$ cat config.mk
export PLATFORM = ihp-sg13g2
export DESIGN_NAME = button_event
export DESIGN_NICKNAME = d
export VERILOG_FILES = /design/src/rtl/button_event.sv
export SDC_FILE = /design/constraint.sdc
export NUM_CORES = 1
export LEC_CHECK = 0
export BUFFER_PORTS_ARGS = -buffer_cell sg13g2_buf_2
export CAP_MARGIN = 20
export CORE_ASPECT_RATIO = 0.75
export CORE_MARGIN = 20
export CORE_UTILIZATION = 50
export DETAILED_ROUTE_END_ITERATION = 10
export PLACE_DENSITY = 0.78
export SLEW_MARGIN = 20
export SYNTH_ARGS = -nofsm -noshare
export SYNTH_HDL_FRONTEND = slang
export SYNTH_SLANG_ARGS = --single-unit
$ cat constraint.sdc
create_clock -name i_clk_50_mhz -period 1.83 [get_ports i_clk_50_mhz]
set_input_delay 0.2745 -clock i_clk_50_mhz [delete_from_list [all_inputs] [get_ports i_clk_50_mhz]]
set_output_delay 0.2745 -clock i_clk_50_mhz [all_outputs]
set_load 0.02 [all_outputs]
$ cat src/rtl/button_event.sv
// Turns a debounced active-low button level into single-cycle press/release/long/repeat
// pulses plus a sticky pedestrian request cleared by the controller's acknowledge.
module button_event #(
  parameter int unsigned LONG_PRESS_TIME = 50000000,
  parameter int unsigned REPEAT_TIME     = 12500000
) (
  input  logic i_clk_50_mhz,
  input  logic i_reset,
  input  logic i_button_db_n,
  input  logic i_req_ack,
  output logic o_press_pulse,
  output logic o_release_pulse,
  output logic o_long_pulse,
  output logic o_repeat_pulse,
  output logic o_request,
  output logic o_pressed
);

  typedef enum logic [1:0] {
    IDLE    = 2'd0,
    PRESSED = 2'd1,
    HELD    = 2'd2
  } state_t;

  localparam logic [25:0] LONG_TC   = 26'(LONG_PRESS_TIME - 1);
  localparam logic [25:0] REPEAT_TC = 26'(REPEAT_TIME - 1);

  state_t      r_state, w_state_nxt;
  logic [25:0] r_count, w_count_nxt;
  logic        r_btn_q;
  logic        r_press, r_release, r_long, r_repeat, r_request, r_pressed;
  logic        w_press_nxt, w_release_nxt, w_long_nxt, w_repeat_nxt;
  logic        w_request_nxt, w_pressed_nxt;
  logic        w_press_edge, w_release_edge;

  assign w_press_edge   = r_btn_q & ~i_button_db_n;
  assign w_release_edge = ~r_btn_q & i_button_db_n;

  always_comb begin
    w_state_nxt   = r_state;
    w_count_nxt   = r_count;
    w_press_nxt   = 1'b0;
    w_release_nxt = 1'b0;
    w_long_nxt    = 1'b0;
    w_repeat_nxt  = 1'b0;
    unique case (r_state)
      IDLE: begin
        if (w_press_edge) begin
          w_press_nxt = 1'b1;
          w_count_nxt = '0;
          w_state_nxt = PRESSED;
        end
      end
      PRESSED: begin
        // Release wins over a coincident terminal count.
        if (w_release_edge) begin
          w_release_nxt = 1'b1;
          w_count_nxt   = '0;
          w_state_nxt   = IDLE;
        end else if (r_count == LONG_TC && !i_button_db_n) begin
          w_long_nxt  = 1'b1;
          w_count_nxt = '0;
          w_state_nxt = HELD;
        end else begin
          w_count_nxt = r_count + 26'd1;
        end
      end
      HELD: begin
        if (w_release_edge) begin
          w_release_nxt = 1'b1;
          w_count_nxt   = '0;
          w_state_nxt   = IDLE;
        end else if (r_count == REPEAT_TC) begin
          w_repeat_nxt = 1'b1;
          w_count_nxt  = '0;
        end else begin
          w_count_nxt = r_count + 26'd1;
        end
      end
      default: begin
        w_count_nxt = '0;
        w_state_nxt = IDLE;
      end
    endcase

    // A new press outranks a same-cycle acknowledge.
    if (w_press_nxt)
      w_request_nxt = 1'b1;
    else if (i_req_ack)
      w_request_nxt = 1'b0;
    else
      w_request_nxt = r_request;

    w_pressed_nxt = (w_state_nxt != IDLE);
  end

  always_ff @(posedge i_clk_50_mhz or posedge i_reset) begin
    if (i_reset) begin
      r_state   <= IDLE;
      r_count   <= '0;
      r_btn_q   <= 1'b1;
      r_press   <= 1'b0;
      r_release <= 1'b0;
      r_long    <= 1'b0;
      r_repeat  <= 1'b0;
      r_request <= 1'b0;
      r_pressed <= 1'b0;
    end else begin
      r_state   <= w_state_nxt;
      r_count   <= w_count_nxt;
      r_btn_q   <= i_button_db_n;
      r_press   <= w_press_nxt;
      r_release <= w_release_nxt;
      r_long    <= w_long_nxt;
      r_repeat  <= w_repeat_nxt;
      r_request <= w_request_nxt;
      r_pressed <= w_pressed_nxt;
    end
  end

  assign o_press_pulse   = r_press;
  assign o_release_pulse = r_release;
  assign o_long_pulse    = r_long;
  assign o_repeat_pulse  = r_repeat;
  assign o_request       = r_request;
  assign o_pressed       = r_pressed;

endmodule

==> flow_summary.toml, run 1 <==
[worst_setup_path]
reg2reg_from = "r_count[0]"
r2r-end = "r_count[13]"
endpoint_kind = "flip-flop"
crit_type = "reg2reg"
worst_ep_required_time_ns = 1.94
worst-r2r-cell-count = 6
slowest_stage = "nand4_1"
crit_path_frequent_cell = "nand4_1"
crit_fanout = 7
cp-start-kind = "flip-flop"
crit_chain = "nand4_1 > nor4_2 > nand4_1 > a22oi_1 > o21ai_1 > a21o_1"
slowest_delay_ns = 0.34
reg2reg_slack_ns = 0.23
crit_arrival_ns = 1.71
cp_top_family = "simple AND/OR/NAND/NOR gates"
critPathBufInv = 0

[sta]
final.setup.tns_ns = 0
skew_ns = 0.004118
layout_worst_path_cycle_share_pct = 87.22
clock.fmax_mhz = 626.5
tightest_slew_ns = 0.3860
finalSetupViolCount = 0
rsz0062_at_grt = "false"
final_max_slew_viol_count = 0
drv_fanout = 0
finalCriticalPeriod_ns = 1.596
hold_viol_final = 0
slew_headroom_pct = 84.61

[yosys]
syn_nets = 202
yosys_warnings = 1
synth_area_um2 = 3291
syn_inst = 198
ys.flop_type = "dfrbpq_1"
synth.area.top_cells = "dfrbpq_1 52%, nor2_1 5.5%, xor2_1 5.3%, nand2_1 4.2%, nand4_1 4.0%"
synth_top_area_share_pct = 52.10
seq_area_frac_synth_pct = 52.10
yosysUniqueCellTypes = 24
yosys.area.top_type = "dfrbpq_1"
synth.most_common_cell = "dfrbpq_1"
ys_ff_latch = 35
avgSynthCellArea_um2 = 16.62
synth.cells.most_frequent = "35 x dfrbpq_1, 25 x nor2_1, 19 x nand2_1, 14 x o21ai_1"

[detailed_routing]
via_per_inst = 6.436
num_vias = 1461
first_pass_iters = 4
ant_nets = 0
drc = 0
drt-total-wl_mm = 5.442
wl_per_cell_um = 23.97
drtIter0Drc = 88

[clocking]
cts-root-buf = "buf_4"
cts_setup_buffers = 0
clock_latency_ns = 0.22
cts_tree = "done"
clock_sinks = 35
clock_path_buffers = 2
path_clk_slew_ns = 0.04
ctsHoldBuffers = 0
cts_max_level = 3
cts_buffers = 9
post_cts_resized = 0

[die]
rows = 17
coreArea_um2 = 5984
die-area_um2 = 14740
die_y_um = 110.3
n_tap_cell = 0
pin_count = 10
initial_core_util_pct = 55.00
die_x_um = 133.7

[global_route]
grt_max_degree = 9
antenna_found_initial = 0
grtUsageTotal_pct = 5.601
grt_pass1_wl_mm = 8.985
grt_pass1_vias = 1472
grt_overflow = 0

[placement]
dpl.hpwl_mm = 3.992
place_congestion = 0.4839
io_buffers = 9

[worst_hold_path]
hp-start = "i_req_ack"
hold_path_depth = 2
whs_endpoint = "o_request"
min_path_type = "in2reg"

[layout]
antennaDiodeCount = 0
area_growth_pct = 8.710
fin_util_pct = 59.79
drive_above_1_share_pct = 10.57
final_nets = 228

[outcome]
outcome = "completed"

[job]
drv_cap = 0

[power_and_ir_drop]
p_leak_nw = 162.8
power_density_nw_per_um2 = 433.0
peakVddDrop_v = 0.003338
[registers in the layout, summed over array words and instances, names as in the netlist]
register / flops
o_request: 1
o_repeat_pulse: 1
r_count: 26
o_release_pulse: 1
o_press_pulse: 1
r_state: 2
o_long_pulse: 1
o_pressed: 1
r_btn_q: 1
[stage by stage]
stage               area [um^2]  total power [mW]  hold slack [ns]  setup slack, ns  cells
finish                     3578             1.549           0.1939           0.2339    227
global route               3578             1.605           0.1755           0.1584    227
CTS                        3578             1.559           0.1821           0.2754    227
detailed placement         3420             1.192           0.2844           0.2759    213
global placement           3420             1.189           0.2809           0.3404    213
floorplan                  3291             1.158           0.2758           0.4971    198
[layer usage]
layer   part of all wire (%)  wire length [um]  track usage, %  up-vias
Metal5                  0.13                 7               0        -
Metal4                   2.3               123               0        3
Metal3                    50              2696           10.15       26
Metal2                    48              2614           12.48      662
Metal1                     -                 -               -      770
[layout by cell type, fill, tap and decap left out]
| cell | Yosys | routed |
|---|---|---|
| a22oi_1 | 4 | 4 |
| buf_1 | 3 | 7 |
| nor4_1 | 3 | 3 |
| buf_2 | 0 | 11 |
| xnor2_1 | 3 | 3 |
| and3_1 | 3 | 3 |
| buf_4 | 0 | 9 |
| nor2b_1 | 1 | 1 |
| and4_1 | 2 | 2 |
| o21ai_1 | 14 | 14 |
| nor4_2 | 3 | 3 |
| xor2_1 | 12 | 12 |
| nand3b_1 | 1 | 1 |
| and2_1 | 9 | 9 |
| a21oi_1 | 5 | 5 |
| nor3_1 | 5 | 5 |
| nand3_1 | 11 | 11 |
| nand2_1 | 19 | 19 |
| or2_1 | 1 | 1 |
| inv_1 | 11 | 16 |
| mux2_2 | 1 | 1 |
| nand2b_1 | 6 | 6 |
| dfrbpq_1 | 35 | 35 |
| a21o_1 | 9 | 9 |
| nand4_1 | 12 | 12 |
| nor2_1 | 25 | 25 |
[how the worst max path moves through the flow]
stage,startpoint,to,slack [ns],cells after the start
finish,r_count[0],r_count[13],0.23,6
global route,r_count[0],r_count[13],0.16,6
CTS,r_count[0],r_count[13],0.28,6
detailed placement,r_count[0],r_count[17],0.28,6
global placement,r_count[0],r_count[13],0.34,6
floorplan,r_count[0],r_count[13],0.50,6
[final cells by class]
class	count	area [um^2]
Fill cell	325	2406
Sequential cell	35	1715
Multi-Input combinational cell	149	1495
Timing Repair Buffer	18	150.6
Clock buffer	9	130.6
Inverter	11	59.88
Clock inverter	5	27.22
[power by group]
part	switching, mW	internal [mW]	total, mW
logic	0.0645	0.0336	0.0981
registers	0.0173	1.07	1.08
clock network	0.180	0.188	0.368
[kinds of logic (layout without fill, tap and decap cells)]
family	count (synthesis)	count (layout)	synth area share [%]
flops	35	35	52.10
mux	1	1	0.6064
simple gates	101	101	28.17
buf+inv	14	43	2.481
compound gates	32	32	10.03
xor+xnor	15	15	6.616
Power figures use the tool's default switching activity.
==> inputs of run 2 (changes only) <==
==> constraint.sdc (replaced) <==
create_clock -name i_clk_50_mhz -period 1.83 [get_ports i_clk_50_mhz]
set_input_delay 0.366 -clock i_clk_50_mhz [delete_from_list [all_inputs] [get_ports i_clk_50_mhz]]
set_output_delay 0.366 -clock i_clk_50_mhz [all_outputs]
set_load 0.02 [all_outputs]
==> flow_summary.toml, run 2 (same netlist as run 1, synthesis figures left out) <==
[clocking]
cts-root-buf = "buf_4"
cts_buffers = 9
cts_tree = "done"
post_cts_resized = 0
ctsHoldBuffers = 0
cts_max_level = 3
clock_latency_ns = 0.23
clock_path_buffers = 2
cts_setup_buffers = 0
path_clk_slew_ns = 0.04
clock_sinks = 35

[die]
initial_core_util_pct = 55.00
die_y_um = 110.3
rows = 17
n_tap_cell = 0
die_x_um = 133.7
die-area_um2 = 14740
pin_count = 10
coreArea_um2 = 5984

[layout]
largest_register_ffs = 26
drive_above_1_share_pct = 10.48
final_common_cell = "dfrbpq_1"
top_register = "r_count"
final_cell_mix = "35 x dfrbpq_1, 25 x nor2_1, 19 x nand2_1"
final_nets = 230
layout_top_registers = "r_count: 26 flops, r_state: 2 flops"
final_area_um2 = 3593
antennaDiodeCount = 0
area_growth_pct = 9.151

[global_route]
antenna_found_initial = 0
grtUsageTotal_pct = 5.566
grt_overflow = 0
grt_max_degree = 9
grt_pass1_vias = 1526
grt_pass1_wl_mm = 9.057

[worst_hold_path]
whs_endpoint = "o_request"
min_path_type = "in2reg"
hold_path_depth = 2
hp-start = "i_req_ack"

[worst_setup_path]
reg2reg_from = "r_count[0]"
crit_arrival_ns = 1.66
r2r-end = "r_count[15]"
endpoint_kind = "flip-flop"
cp-start-kind = "flip-flop"
reg2reg_slack_ns = 0.28
crit_type = "reg2reg"
worst_ep_required_time_ns = 1.94
worst-r2r-cell-count = 7
crit_fanout = 7

[detailed_routing]
num_vias = 1470
wl_per_cell_um = 24.02
drt-total-wl_mm = 5.501
drtIter0Drc = 77
first_pass_iters = 4
via_per_inst = 6.419
drc = 0
ant_nets = 0

[sta]
final.setup.tns_ns = 0
hold_viol_final = 0
tightest_slew_ns = 0.3743
slew_headroom_pct = 85.07
clock.fmax_mhz = 643.6
skew_ns = 0.007551
setup_ws_ns = 0.2763
drv_fanout = 0
finalCriticalPeriod_ns = 1.554
rsz0062_at_grt = "false"
layout_worst_path_cycle_share_pct = 84.90
finalSetupViolCount = 0
worst_hold_slack_ns = 0.3086
final_max_slew_viol_count = 0

[power_and_ir_drop]
p_leak_nw = 163.4
power_density_nw_per_um2 = 431.9
peakVddDrop_v = 0.002577

[outcome]
outcome = "completed"

[placement]
postPlaceCellArea_um2 = 3435
place_congestion = 0.4810
io_buffers = 9
dp_slack_ns = 0.3144
dpl.hpwl_mm = 4.161

[job]
drv_cap = 0
[run 2: cell count changes in the layout (fill, tap and decap cells not counted), sizes merged]
| cell | change |
|---|---|
| buf | +2 |
[run 2: worst max-delay path, stage by stage (launching register included)]
cell	delay [ns]
dfrbpq_1	0.25
and3_1	0.18
nand4_1	0.24
buf_1	0.17
nor2_1	0.21
nand4_1	0.19
xnor2_1	0.13
nor2_1	0.05
[run 2: how the worst max path moves through the flow]
stage / from / end / cells past startpoint
floorplan: r_count[0] / r_count[13] / 6
global placement: i_button_db_n / r_count[23] / 7
detailed placement: i_button_db_n / r_count[23] / 7
CTS: r_count[0] / r_count[15] / 7
global route: r_count[0] / r_count[15] / 7
finish: r_count[0] / r_count[15] / 7
[run 2: power breakdown]
part           total (mW)  internal (mW)  switching [mW]
clock               0.367          0.188           0.179
combinational      0.0985         0.0338          0.0646
sequential           1.09           1.07          0.0196
[run 2: layout make-up]
type                    count  area (um^2)
clock buffers               9        130.6
clock inverters             5        27.22
fillers                   318         2391
inverters                  11        59.88
multi-input cells         149         1495
flip-flops and latches     35         1715
repair buffers             20        165.1
[run 2: per-layer routing]
layer	wire length [um]	up-vias	GRT usage, %
Metal4	121	0	0
Metal3	2760	26	10.05
Metal1	-	779	-
Metal2	2618	665	12.45
Metal5	0	-	0
[run 2: metrics by stage]
stage               power (mW)  instances  util, %
finish                   1.552        229    60.04
global route             1.604        229    60.04
CTS                      1.560        229    60.04
detailed placement       1.196        215    57.40
global placement         1.191        215    57.40
floorplan                1.158        198        -
==> inputs of run 3 (changes only) <==
--- a/config.mk
+++ b/config.mk
@@ -5,13 +5,14 @@
 export SDC_FILE = /design/constraint.sdc
 export NUM_CORES = 1
 export LEC_CHECK = 0
+export ABC_AREA = 1
 export BUFFER_PORTS_ARGS = -buffer_cell sg13g2_buf_2
 export CAP_MARGIN = 20
 export CORE_ASPECT_RATIO = 0.75
 export CORE_MARGIN = 20
 export CORE_UTILIZATION = 50
 export DETAILED_ROUTE_END_ITERATION = 10
-export PLACE_DENSITY = 0.78
+export PLACE_DENSITY = 0.79
 export SLEW_MARGIN = 20
 export SYNTH_ARGS = -nofsm -noshare
 export SYNTH_HDL_FRONTEND = slang
==> constraint.sdc (replaced) <==
create_clock -name i_clk_50_mhz -period 1.5 [get_ports i_clk_50_mhz]
set_input_delay 0.3 -clock i_clk_50_mhz [delete_from_list [all_inputs] [get_ports i_clk_50_mhz]]
set_output_delay 0.3 -clock i_clk_50_mhz [all_outputs]
set_load 0.02 [all_outputs]
==> flow_summary.toml, run 3 <==
[sta]
final.setup.tns_ns = 0
slew_headroom_pct = 89.17
hold_viol_final = 0
layout_worst_path_cycle_share_pct = 92.52
final_max_slew_viol_count = 0
finalSetupViolCount = 0
finalCriticalPeriod_ns = 1.388
setup_ws_ns = 0.1122
clock.fmax_mhz = 720.6
drv_fanout = 0
rsz0062_at_grt = "false"
skew_ns = 0.003103
tightest_slew_ns = 0.2715

[power_and_ir_drop]
power_density_nw_per_um2 = 558.2
p_leak_nw = 160.8
peakVddDrop_v = 0.006239

[yosys]
synth_compound_area_share_pct = 3.768
avgSynthCellArea_um2 = 14.92
syn_nets = 217
synthXorXnorAreaFrac_pct = 1.828
synthMuxAreaShare_pct = 0
synth_area_um2 = 3177
synth_top_area_share_pct = 53.97
synth.cells.most_frequent = "35 x dfrbpq_1, 34 x inv_1, 31 x nand2_1, 30 x nor2_1, 18 x nor3_1"
synth.most_common_cell = "dfrbpq_1"
yosys.area_share.simple_pct = 34.15
yosysUniqueCellTypes = 23
ys.flop_type = "dfrbpq_1"
yosys_warnings = 1
yosys.area.top_type = "dfrbpq_1"
seq_area_frac_synth_pct = 53.97
synth.area.top_cells = "dfrbpq_1 54%, nand2_1 7.1%, nor2_1 6.9%, inv_1 5.8%, nor3_1 5.1%"
ys_ff_latch = 35
syn_inst = 213
synth_comb_area_leader = "simple AND/OR/NAND/NOR gates"

[worst_setup_path]
cp-start-kind = "flip-flop"
reg2reg_slack_ns = 0.11
crit_fanout = 4
worst-r2r-cell-count = 10
r2r-end = "r_count[23]"
reg2reg_from = "r_count[5]"
worst_ep_required_time_ns = 1.60
endpoint_kind = "flip-flop"
crit_arrival_ns = 1.49
crit_type = "reg2reg"

[job]
drv_cap = 0

[detailed_routing]
drt-total-wl_mm = 5.265
num_vias = 1417
first_pass_iters = 4
via_per_inst = 5.714
ant_nets = 0
drtIter0Drc = 80
wl_per_cell_um = 21.23
drc = 0

[layout]
top_register = "r_count"
layout_top_registers = "r_count: 26 flops, r_state: 2 flops"
drive_above_1_share_pct = 14.11
fillers = 327
final_cell_mix = "39 x inv_1, 35 x dfrbpq_1, 31 x nand2_1"
final_nets = 249
final_common_cell = "inv_1"
multi_input_area_um2 = 1274
largest_register_ffs = 26
antennaDiodeCount = 0
area_growth_pct = 10.74
layout.area.seq_um2 = 1715

[die]
n_tap_cell = 0
die-area_um2 = 14400
rows = 17
die_y_um = 109.0
coreArea_um2 = 5891
initial_core_util_pct = 53.93
pin_count = 10
die_x_um = 132.0

[global_route]
grt_overflow = 0
grt_pass1_vias = 1427
grtUsageTotal_pct = 5.346
antenna_found_initial = 0
grt_max_degree = 9
grt_pass1_wl_mm = 8.388

[outcome]
outcome = "completed"

[placement]
dp_slack_ns = 0.1226
dpl.hpwl_mm = 4.073
io_buffers = 9
place_congestion = 0.4676

[worst_hold_path]
hold_path_depth = 2
min_path_type = "in2reg"
hp-start = "i_button_db_n"
whs_endpoint = "r_btn_q"

[clocking]
clock_sinks = 35
clock_latency_ns = 0.22
cts_max_level = 3
clock_path_buffers = 2
cts-root-buf = "buf_4"
cts_buffers = 9
path_clk_slew_ns = 0.04
cts_tree = "done"
-- run 3: changes by cell type after synthesis, moves of 5 or more --
| cell | previous run | this run |
|---|---|---|
| inv_1 | 11 | 34 |
| nor3_1 | 5 | 18 |
| nand2_1 | 19 | 31 |
| xor2_1 | 12 | 0 |
| o21ai_1 | 14 | 3 |
| a21o_1 | 9 | 0 |
| nand4_1 | 12 | 4 |
| nand2_2 | 0 | 5 |
| nor2_1 | 25 | 30 |
-- run 3: area by class of cell --
class                   instances  area share (%)
flip-flops and latches         35           48.74
multi-input cells             142           36.20
inverters                      36           5.673
repair buffers                 21           4.899
clock buffers                   9           3.713
clock inverters                 5          0.7736
-- run 3: how the worst max path moves through the flow --
stage,start,end,slack (ns),cells past startpoint
finish,r_count[5],r_count[23],0.11,10
global route,r_count[5],r_count[23],0.001,10
CTS,r_count[5],r_count[13],0.12,9
detailed placement,r_count[5],r_count[13],0.12,9
global placement,r_count[5],r_count[13],0.15,9
floorplan,i_button_db_n,r_count[25],0.31,8
-- run 3: what timing repair did --
action                                  4_1_cts  5_1_grt
setup buffers                                 0        2
endpoints found under the setup margin        0        9
hold buffers                                  0        0
gates resized for setup                       0        2
-- run 3: report_power, final --
part / internal, mW / switching (mW)
Combinational: 0.0537 / 0.116
Clock: 0.229 / 0.215
Sequential: 1.33 / 0.0187
Total: 1.61 / 0.350
-- run 3: stage by stage --
stage | cell area, um^2 | power [mW] | util [%] | hold WS (ns) | cells
floorplan | 3177 | 1.477 | - | 0.2702 | 213
global placement | 3333 | 1.530 | 56.58 | 0.2795 | 232
detailed placement | 3333 | 1.533 | 56.58 | 0.2863 | 232
CTS | 3491 | 1.978 | 59.25 | 0.2037 | 246
global route | 3518 | 2.037 | 59.72 | 0.1879 | 248
finish | 3518 | 1.964 | 59.72 | 0.2150 | 248
-- run 3: cell families after synthesis --
kind of cell    Yosys count
compound gates           13
xor+xnor                  4
buf+inv                  36
flops                    35
simple gates            125
-- run 3: metal layers --
metal	track usage, %	routed length [um]	up-vias
Metal1	-	-	771
Metal2	12.07	2567	623
Metal3	9.575	2597	23
Metal4	0	101	0
Metal5	0	0	-
-- run 3: worst max-delay path, stage by stage (launching register included) --
cell and delay (ns):
dfrbpq_1 0.21, nand2_1 0.11, nor3_2 0.17, nand4_1 0.24, inv_1 0.13, nand2_2 0.07
inv_2 0.07, nand2_2 0.07, nor2_1 0.08, nor2_1 0.05, nor2_1 0.06
